File: src/rtl/craft_round_controller.sv
// Sequencing FSM for the nibble-serial CRAFT datapath: one 4-bit cell per clock,
// 16 cells per round. Every output is a flop computed from the next-state values.
//
//   state    | meaning
//   ---------+------------------------------------------------------------
//   S_IDLE   | waiting for start, ready=1
//   S_LOAD   | shifting in 16 plaintext nibbles
//   S_ROUND  | processing 16 cells per round, NUM_ROUNDS rounds
//   S_UNLOAD | shifting out 16 ciphertext nibbles, done on the last one
module craft_round_controller #(
    parameter int NUM_ROUNDS = 32,
    parameter int NIBBLES    = 16
) (
    input  logic       clk,
    input  logic       rst,
    input  logic       start,
    input  logic       stall,
    output logic       ready,
    output logic       busy,
    output logic       load_en,
    output logic       round_en,
    output logic       out_valid,
    output logic       done,
    output logic [3:0] nib_idx,
    output logic [7:0] round,
    output logic       cm0,
    output logic       cm1,
    output logic       ck0,
    output logic       last_round
);

    typedef enum logic [1:0] {
        S_IDLE   = 2'd0,
        S_LOAD   = 2'd1,
        S_ROUND  = 2'd2,
        S_UNLOAD = 2'd3
    } state_t;

    localparam logic [3:0] LAST_NIB = 4'(NIBBLES - 1);
    localparam logic [7:0] LAST_RND = 8'(NUM_ROUNDS - 1);

    state_t     state_q, state_d;
    logic [3:0] nib_q, nib_d;
    logic [7:0] round_q, round_d;

    logic ready_q, ready_d;
    logic busy_q, busy_d;
    logic load_en_q, load_en_d;
    logic round_en_q, round_en_d;
    logic out_valid_q, out_valid_d;
    logic done_q, done_d;
    logic cm0_q, cm0_d;
    logic cm1_q, cm1_d;
    logic ck0_q, ck0_d;
    logic last_round_q, last_round_d;

    always_comb begin
        state_d = state_q;
        nib_d   = nib_q;
        round_d = round_q;

        // A stall leaves every _d equal to its _q, so outputs (including done) hold.
        if (!stall) begin
            unique case (state_q)
                S_IDLE: begin
                    if (start) begin
                        state_d = S_LOAD;
                        nib_d   = 4'd0;
                        round_d = 8'd0;
                    end
                end
                S_LOAD: begin
                    if (nib_q == LAST_NIB) begin
                        state_d = S_ROUND;
                        nib_d   = 4'd0;
                    end else begin
                        nib_d = nib_q + 4'd1;
                    end
                end
                S_ROUND: begin
                    if (nib_q == LAST_NIB) begin
                        nib_d = 4'd0;
                        if (round_q == LAST_RND) begin
                            state_d = S_UNLOAD;
                        end else begin
                            round_d = round_q + 8'd1;
                        end
                    end else begin
                        nib_d = nib_q + 4'd1;
                    end
                end
                S_UNLOAD: begin
                    if (nib_q == LAST_NIB) begin
                        state_d = S_IDLE;
                        nib_d   = 4'd0;
                        round_d = 8'd0;
                    end else begin
                        nib_d = nib_q + 4'd1;
                    end
                end
                default: begin
                    state_d = S_IDLE;
                    nib_d   = 4'd0;
                    round_d = 8'd0;
                end
            endcase
        end

        ready_d      = (state_d == S_IDLE);
        busy_d       = (state_d != S_IDLE);
        load_en_d    = (state_d == S_LOAD);
        round_en_d   = (state_d == S_ROUND);
        out_valid_d  = (state_d == S_UNLOAD);
        done_d       = (state_d == S_UNLOAD) && (nib_d == LAST_NIB);
        // Rows 0-1 (cells 0..7) get the first column add, row 0 (cells 0..3) the second.
        cm0_d        = round_en_d && (nib_d < 4'd8);
        cm1_d        = round_en_d && (nib_d < 4'd4);
        ck0_d        = ~round_d[0];
        last_round_d = busy_d && round_en_d && (round_d == LAST_RND);
    end

    always_ff @(posedge clk) begin
        if (rst) begin
            state_q      <= S_IDLE;
            nib_q        <= 4'd0;
            round_q      <= 8'd0;
            ready_q      <= 1'b1;
            busy_q       <= 1'b0;
            load_en_q    <= 1'b0;
            round_en_q   <= 1'b0;
            out_valid_q  <= 1'b0;
            done_q       <= 1'b0;
            cm0_q        <= 1'b0;
            cm1_q        <= 1'b0;
            ck0_q        <= 1'b1;
            last_round_q <= 1'b0;
        end else begin
            state_q      <= state_d;
            nib_q        <= nib_d;
            round_q      <= round_d;
            ready_q      <= ready_d;
            busy_q       <= busy_d;
            load_en_q    <= load_en_d;
            round_en_q   <= round_en_d;
            out_valid_q  <= out_valid_d;
            done_q       <= done_d;
            cm0_q        <= cm0_d;
            cm1_q        <= cm1_d;
            ck0_q        <= ck0_d;
            last_round_q <= last_round_d;
        end
    end

    assign ready      = ready_q;
    assign busy       = busy_q;
    assign load_en    = load_en_q;
    assign round_en   = round_en_q;
    assign out_valid  = out_valid_q;
    assign done       = done_q;
    assign nib_idx    = nib_q;
    assign round      = round_q;
    assign cm0        = cm0_q;
    assign cm1        = cm1_q;
    assign ck0        = ck0_q;
    assign last_round = last_round_q;

endmodule

File: config.mk
export PLATFORM = ihp-sg13g2
export DESIGN_NAME = craft_round_controller
export DESIGN_NICKNAME = d
export VERILOG_FILES = /design/src/rtl/craft_round_controller.sv
export SDC_FILE = /design/constraint.sdc
export NUM_CORES = 1
export LEC_CHECK = 0
export ABC_AREA = 1
export ABC_CLOCK_PERIOD_IN_PS = 2600
export BUFFER_PORTS_ARGS = -buffer_cell sg13g2_buf_4
export CAP_MARGIN = 0
export CORE_MARGIN = 30
export CORE_UTILIZATION = 59
export DETAILED_ROUTE_END_ITERATION = 8
export GPL_TIMING_DRIVEN = 0
export PLACE_DENSITY_LB_ADDON = 0.3
export SETUP_SLACK_MARGIN = 0.1
export SKIP_CTS_REPAIR_TIMING = 1
export SLEW_MARGIN = 30
export SYNTH_ARGS = -nofsm -noshare
export SYNTH_HDL_FRONTEND = slang
export SYNTH_SLANG_ARGS = --single-unit
File: constraint.sdc
create_clock -name clk -period 2.6 [get_ports clk]
set_clock_uncertainty 0.15 [all_clocks]
set_input_delay 0.39 -clock clk [delete_from_list [all_inputs] [get_ports clk]]
set_output_delay 0.39 -clock clk [all_outputs]
set_load 0.1 [all_outputs]
Word-level counts from Yosys, hierarchy flattened. Index checks and enable logic that the tools add are counted.

Add/sub/neg operators: 2. Magnitude comparators: 2. Eq/ne operators: 10. Multiplexer cells: 17. Bitwise logic cells: 1. Reduce and logical (&&, ||, !) cells: 9.

Operators by type and width (number): two-way mux 8 bit (5); one-hot mux 8 bit (3 select lines) (1); == test 8 x 5 -> 1 bit, second input constant (2); two-way mux 2 bit (6); two-way mux 4 bit (3); adder 8 x 1 -> 8 bit, second input constant (1); == test 2 bit, second input constant (4); == test 4 bit, second input constant (2); one-hot mux 2 bit (4 select lines) (1); one-hot mux 4 bit (2 select lines) (1); logical AND 1 bit (5); adder 4 x 1 -> 4 bit, second input constant (1); == test 2 x 1 -> 1 bit, second input constant (2); zero test 2 bit (2); less-than comparator 4 x 3 -> 1 bit, second input constant (1); less-than comparator 4 bit, second input constant (1); OR reduction 3 bit (1); nonzero test 2 bit (1); inverter 1 bit (1).

Register bits: 24. Input bits: 4. Output and inout bits: 22. Logic and storage cells: 54.

Longest topological paths before layout. Gate-level depths: netlist of run 1.

Word-level depth: 8. Mapped depth: 13. Mapped depth without buffers: 13.

Worst setup path before layout of run 1. No wires, ideal clock.

Path type: reg2reg. Start point: register round_q[0] (netlist: round[0]). End point: register last_round_q (netlist: last_round). Library setup time: 0.120 ns. Data arrival time: 1.371 ns. Data required time: 2.330 ns. Setup slack: 0.958 ns. Cell stages (with the launch flop): 10. Path buffers: 0. Period minus slack after synthesis: 1.642 ns. Cells stage by stage: dfrbpq_1 > nand2_2 > nor3_2 > nand3_1 > nor2_2 > nand2_1 > nand2_1 > nand3_1 > a21oi_1 > nor2b_1.

Cells in the longest elaborated chain, start to end: 8. Elaborated cells on any way between the ends: 17. Classes of those cells: add/sub (1); eq/ne (3); mux (10); reduce/logical (3).

RTL lines: start: declaration (line 44) `logic [7:0] round_q, round_d;`; start signal: assignment (line 140) `round_q <= round_d;`; branches (longest 7 deep; another with adder 8 x 1 -> 8 bit); logical AND 1 bit * (line 119) `last_round_d = busy_d && round_en_d && (round_d == LAST_RND);`; end signal: assignment (line 150) `last_round_q <= last_round_d;`; end: declaration (line 55) `logic last_round_q, last_round_d;`.

Mark *: on every way between the ends. A chain may end at the register's enable or synchronous reset.

Final worst setup path of run 1.
Start point: register nib_q[0] (netlist: nib_idx[0]). End point: register last_round_q (netlist: last_round).

Cells in the longest elaborated chain, start to end: 7. Elaborated cells on any way between the ends: 15. Classes of those cells: eq/ne (3); mux (9); reduce/logical (3).

RTL lines: start: declaration (line 43) `logic [3:0] nib_q, nib_d;`; start signal: assignment (line 139) `nib_q <= nib_d;`; == test 4 bit * (line 73, 81, 93); two-way mux 2 bit, on equally long branches (line 93, 73, 81); one-hot mux 2 bit (4 select lines) (line 64) `unique case (state_q)`; two-way mux 2 bit (line 63) `if (!stall) begin`; == test 2 bit or nonzero test 2 bit (tied branches) (line 112, 110); logical AND 1 bit (line 119); logical AND 1 bit * (line 119).

Mark *: on every way between the ends. The rest lies on a longest branch, timed or not.

==> flow_summary_export.csv, run 1 <==
group,metric,value,unit
outcome,outcome,"completed",
synth,ys.warnings.count,1,
grt,grt_max_degree,9,
clock_network,cts_root_buf,"buf_2",
pwr,clkPwrFrac,16.6,%
sta,setup_viol,0,
placed_design,io_buffers,25,
clock_network,clkTransAtPathRegs,70,ps
floorplan,coreArea,3800,sq um
pwr,peakVddDrop,1.55,mV
synth,ys.flop_type,"dfrbpq_1",
sta,drv_fanout,0,
synth,synth_area_leader_cell,"dfrbpq_1",
routing,dr.first_iter.drc_count,77,
clock_network,clk_latency,200,ps
sta,min_period,1520,ps
sta,timing.final.crit_share,58.3,%
routing,drc,0,
floorplan,initial_core_util,62.2,%
grt,grt_usage,4.17,%
synth,syn_area_per_cell,13.9,sq um
synth,synth_top_area_share,49.7,%
floorplan,dieArea,15200,sq um
sta,setup_slack,1080,ps
placed_design,gp_congestion,0.500,
synth,syn_area,2360,sq um
run,cap_violations,0,
pwr,p_int,547,uW
worst_setup_path,crit_buf_inv,1,
clock_network,htree_levels,2,
cells_and_area,antenna_cells,0,
clock_network,cts_tree,"built",
routing,wl_metal4,246,um
worst_setup_path,crit_arrival,1440,ps
worst_setup_path,critPathKind,"reg -> reg",
worst_setup_path,cp_max_fo,7,
floorplan,ioPinCount,26,
cells_and_area,area_growth,24.6,%
pwr,comb_power_share,6.7,%
sta,relSlewSlack,87.6,%
synth,synth_area_leaders,"dfrbpq_1 (50%), nand2_1 (11%), nor2_1 (6.8%)",
cells_and_area,nets,230,
clock_network,clkSinkCount,24,
worst_setup_path,required,2530,ps
sta,fmax,0.660,GHz
cells_and_area,design_area,2950,sq um
floorplan,die_w,123,um
synth,synthCells,170,
worst_hold_path,hp-class,"in -> reg",
routing,wl_per_cell,20.0,um
sta,drv_slew,0,
sta,fin_setup_tns,0,ps
pwr,switching_share,16.0,%
grt,antenna_found_initial,0,
routing,post_drt_via_cell_ratio,5.31,
sta,hold_violations,0,
synth,ys_seq_area_share,49.7,%
placed_design,post_dp_cell_area,2900,sq um
synth,ys_types,21,
worst_setup_path,max_stage_delay,230,ps
grt,grt_pass1_wl,7150,um
routing,vias,1190,
floorplan,taps,0,
worst_setup_path,slowest_stage,"dfrbpq_1",
worst_setup_path,startpoint_type,"register",
routing,metal3_wirelength,1800,um
placed_design,preCtsSetupSlack,1020,ps
routing,ant_nets,0,
worst_setup_path,worstSetupEndpointType,"register",
worst_setup_path,crit_chain,"nand2_2, nor2_2, nand2_2, o21ai_1, inv_2, nor2_2, nand2_2, nor2_2, nand2_2, nor2_2, nand2_1, nor2b_1",
routing,wl_metal2,2450,um
cells_and_area,drive_above_1_share,21.9,%
pwr,power.switching,104,uW
pwr,seq_power_share,76.7,%
routing,firstDrtPassIters,4,
sta,rsz0062_at_grt,"false",
clock_network,numCtsBuffers,5,
routing,wirelength,4490,um
pwr,leakagePower,68.2,nW
placed_design,place_hpwl,3900,um
sta,tightest_slew,311,ps
clock_network,clk_path_buf_depth,2,
synth,ys_ff_latch,24,
grt,gr-total-overflow,0,
sta,whs,201,ps
worst_setup_path,critPathTopFamily,"simple AND/OR/NAND/NOR gates",
floorplan,die_y,123,um
floorplan,fp-row-count,16,
grt,grt_pass1_vias,1194,
synth,synth_most_common_cell,"nand2_1",
synth,synth_common_cells,"nand2_1 (37), dfrbpq_1 (24), nor2_1 (22)",
pwr,cellPowerDensity,221,nW/um^2
sequential cells by signal (all words and copies together) (netlist names):
| register | flops |
|---|---|
| cm1 | 1 |
| nib_idx | 4 |
| out_valid | 1 |
| done | 1 |
| ck0 | 1 |
| ready | 1 |
| busy | 1 |
| load_en | 1 |
| round | 8 |
| state_q | 2 |
| last_round | 1 |
| cm0 | 1 |
| round_en | 1 |
per-stage QoR:
step,cells,utilization [%],power [mW]
after floorplan,193,-,0.538
after global placement,218,76.1,0.549
after detailed placement,219,76.3,0.552
after CTS,224,77.5,0.656
after global routing,224,77.5,0.672
final,224,77.5,0.651
worst register-to-register path: stages (launching register included):
cell,delay (ps)
dfrbpq_1,230
nand2_2,80
nor2_2,150
nand2_2,110
o21ai_1,180
inv_2,70
nor2_2,90
nand2_2,60
nor2_2,60
nand2_2,50
nor2_2,60
nand2_1,50
nor2b_1,50
worst paths after layout:
check / endpoint / startpoint / slack (ps) / cells after the start
setup / recovery: last_round / nib_idx[0] / 1080 / 12
hold / removal: state_q[1] / rst / 200 / 2
setup reg to reg: last_round / nib_idx[0] / 1080 / 12
hold reg to reg: round[2] / round[2] / 220 / 2
metal layers:
| metal | part of all wire [%] | GRT usage [%] | vias up |
|---|---|---|---|
| Metal5 | 0 | 0 | - |
| Metal4 | 5.5 | 0.267 | 0 |
| Metal3 | 40 | 6.25 | 39 |
| Metal2 | 55 | 10.7 | 511 |
| Metal1 | - | - | 640 |
power groups by stage:
stage / clock (mW) / sequential (mW) / combinational (mW)
floorplan: 0 / 0.521 / 0.0165
global placement: 0 / 0.508 / 0.0413
detailed placement: 0 / 0.508 / 0.0432
CTS: 0.115 / 0.499 / 0.0431
global route: 0.127 / 0.498 / 0.0475
finish: 0.108 / 0.499 / 0.0437
cell usage in the layout, fill, tap and decap left out:
cell type	synthesis	layout
a21oi_1	11	11
and2_1	4	4
buf_1	1	2
buf_2	0	5
buf_4	0	25
dfrbpq_1	24	24
inv_1	17	17
inv_2	3	3
nand2_1	37	37
nand2_2	8	8
nand2b_1	5	5
nand3_1	8	8
nand4_1	2	2
nor2_1	22	22
nor2_2	6	6
nor2b_1	4	4
nor2b_2	1	1
nor3_1	6	6
nor3_2	1	1
nor4_1	1	1
o21ai_1	6	6
or2_1	2	2
tiehi	1	24
cell type report:
cell class	instances	area, sq um
timing repair buffer	26	370
buffer	1	7.26
sequential	24	1180
tie	24	174
fill	172	856
multi-input combinational	124	1060
inverter	20	114
clock buffer	5	45.4
cells by family (layout without fill, tap and decap cells):
kind of cell	after synthesis	count (layout)	share of synthesized area, %
AND/OR/NAND/NOR	107	107	38.3
AO/OA/AOI/OAI	17	17	6.52
buffers and inverters	21	52	5.14
other	1	24	0.307
flip-flops	24	24	49.7
No activity file was read; power rests on OpenSTA's default activity.
==> run 2, diff against run 1 <==
ABC_CLOCK_PERIOD_IN_PS = 1300   (was 2600)
CORE_ASPECT_RATIO = 1.2   (was unset)
CORE_UTILIZATION = 50   (was 59)
clock period = 1.3 ns   (was 2.6 ns; I/O delays follow)
==> flow_summary_export.csv, run 2 (same netlist as run 1, synthesis figures left out) <==
group,metric,value,unit
outcome,outcome,"complete, but fails checks",
outcome,violations,"setup timing",
routing,wl_metal2,3210,um
pwr,power.switching,243,uW
routing,firstDrtPassIters,4,
cells_and_area,drive_above_1_share,36.6,%
floorplan,initial_core_util,52.8,%
sta,hold_violations,0,
sta,tightest_slew,223,ps
cells_and_area,final_common_cell,"buf_1",
grt,antenna_found_initial,0,
sta,fmax,0.685,GHz
worst_setup_path,max_stage_delay,210,ps
worst_setup_path,startpoint_type,"register",
sta,min_period,1460,ps
worst_setup_path,cp_max_fo,5,
sta,setup_viol,11,
worst_hold_path,hp-class,"in -> reg",
floorplan,coreArea,4480,sq um
cells_and_area,design_area,3450,sq um
sta,rsz0062_at_grt,"true",
routing,ant_nets,0,
worst_setup_path,crit_buf_inv,1,
routing,post_drt_via_cell_ratio,5.16,
grt,grt_usage,3.98,%
pwr,cellPowerDensity,418,nW/um^2
sta,timing.final.crit_share,112,%
sta,whs,102,ps
pwr,clkPwrFrac,23.3,%
placed_design,dp.cells,219,
clock_network,numCtsBuffers,5,
routing,drc,0,
routing,metal3_wirelength,2010,um
clock_network,cts_tree,"built",
sta,setup_slack,-159,ps
cells_and_area,antenna_cells,0,
routing,wl_per_cell,20.8,um
cells_and_area,final_cell_mix,"buf_1 (42), buf_4 (30), nand2_1 (24), tiehi (24), nand2_2 (21)",
pwr,leakagePower,86.9,nW
clock_network,htree_levels,2,
floorplan,die_y,135,um
routing,dr.first_iter.drc_count,70,
cells_and_area,filler_cell_count,202,
sta,relSlewSlack,91.1,%
grt,grt_max_degree,9,
pwr,peakVddDrop,4.59,mV
placed_design,preCtsSetupSlack,-163,ps
pwr,p_int,1.20,mW
worst_setup_path,critPathKind,"reg -> reg",
pwr,comb_power_share,7.0,%
sta,drv_fanout,0,
placed_design,post_dp_cell_area,2930,sq um
floorplan,dieArea,16600,sq um
placed_design,place_hpwl,3940,um
floorplan,fp-row-count,19,
routing,wirelength,5520,um
cells_and_area,nets,268,
floorplan,ioPinCount,26,
floorplan,taps,0,
worst_setup_path,worstSetupEndpointType,"register",
worst_setup_path,crit_arrival,1390,ps
placed_design,gp_congestion,0.499,
clock_network,clk_path_buf_depth,2,
routing,wl_metal4,306,um
worst_setup_path,slowest_stage,"dfrbpq_2",
worst_setup_path,critPathTopFamily,"simple AND/OR/NAND/NOR gates",
grt,grt_pass1_wl,7140,um
grt,grt_pass1_vias,1160,
grt,gr-total-overflow,0,
worst_setup_path,crit_chain,"nand2_2, nor2_2, nand2_2, o21ai_1, inv_2, nor2_2, nand2_2, nor2_2, nand2_2, nor2_2, nand2_2, nor2b_1",
pwr,seq_power_share,69.7,%
clock_network,clkTransAtPathRegs,40,ps
routing,routed.top_layer,"Metal4",
run,cap_violations,0,
cells_and_area,final_cell_count_no_fill,265,
placed_design,io_buffers,25,
cells_and_area,largest_register_ffs,8,
clock_network,cts_root_buf,"buf_4",
cells_and_area,area_growth,45.8,%
routing,vias,1367,
worst_setup_path,cp_common_cell,"nand2_2",
clock_network,clk_latency,200,ps
worst_setup_path,required,1230,ps
sta,drv_slew,0,
clock_network,clkSinkCount,24,
floorplan,die_w,123,um
pwr,switching_share,16.9,%
==> run 2: per-layer routing <==
metal	vias up	global-route usage [%]
Metal5	-	0
Metal4	0	0.0569
Metal3	54	5.55
Metal2	595	11.1
Metal1	718	-
==> run 2: cell type report <==
cell class	count	area, sq um	area share, %
Tie cell	24	174	5.05
Clock buffer	8	94.3	2.74
Timing Repair Buffer	64	655	19.0
Buffer	1	7.26	0.211
Inverter	20	132	3.84
Sequential cell	24	1200	34.8
Multi-Input combinational cell	124	1180	34.3
==> run 2: worst paths after layout <==
kind / slack [ps] / start / depth (start not counted) / to
worst max register to register: -160 / nib_idx[1] / 12 / last_round
worst min-delay path: 100 / rst / 3 / nib_idx[2]
worst min register to register: 210 / round[5] / 2 / round[5]
worst max-delay path: -160 / nib_idx[1] / 12 / last_round
==> run 2: per-stage QoR <==
step / total power [mW] / setup TNS (ps) / util [%]
5_1_grt: 1.48 / -1380 / 76.9
2_1_floorplan: 1.08 / -293 / -
6_report: 1.44 / -702 / 76.9
4_1_cts: 1.44 / -727 / 67.6
3_5_place_dp: 1.11 / -536 / 65.5
3_3_place_gp: 1.10 / -164 / 65.3
==> run 2: worst min-delay path, cell delays in order <==
cell	delay, ps
buf_4	70
inv_1	60
and2_1	90
==> run 2: power by group through the flow <==
stage          combinational, mW  clock [mW]  sequential (mW)
4_1_cts                   0.0868       0.345             1.00
6_report                   0.101       0.335             1.01
3_5_place_dp              0.0866           0             1.02
5_1_grt                    0.109       0.367             1.00
2_1_floorplan             0.0340           0             1.04
3_3_place_gp              0.0841           0             1.02
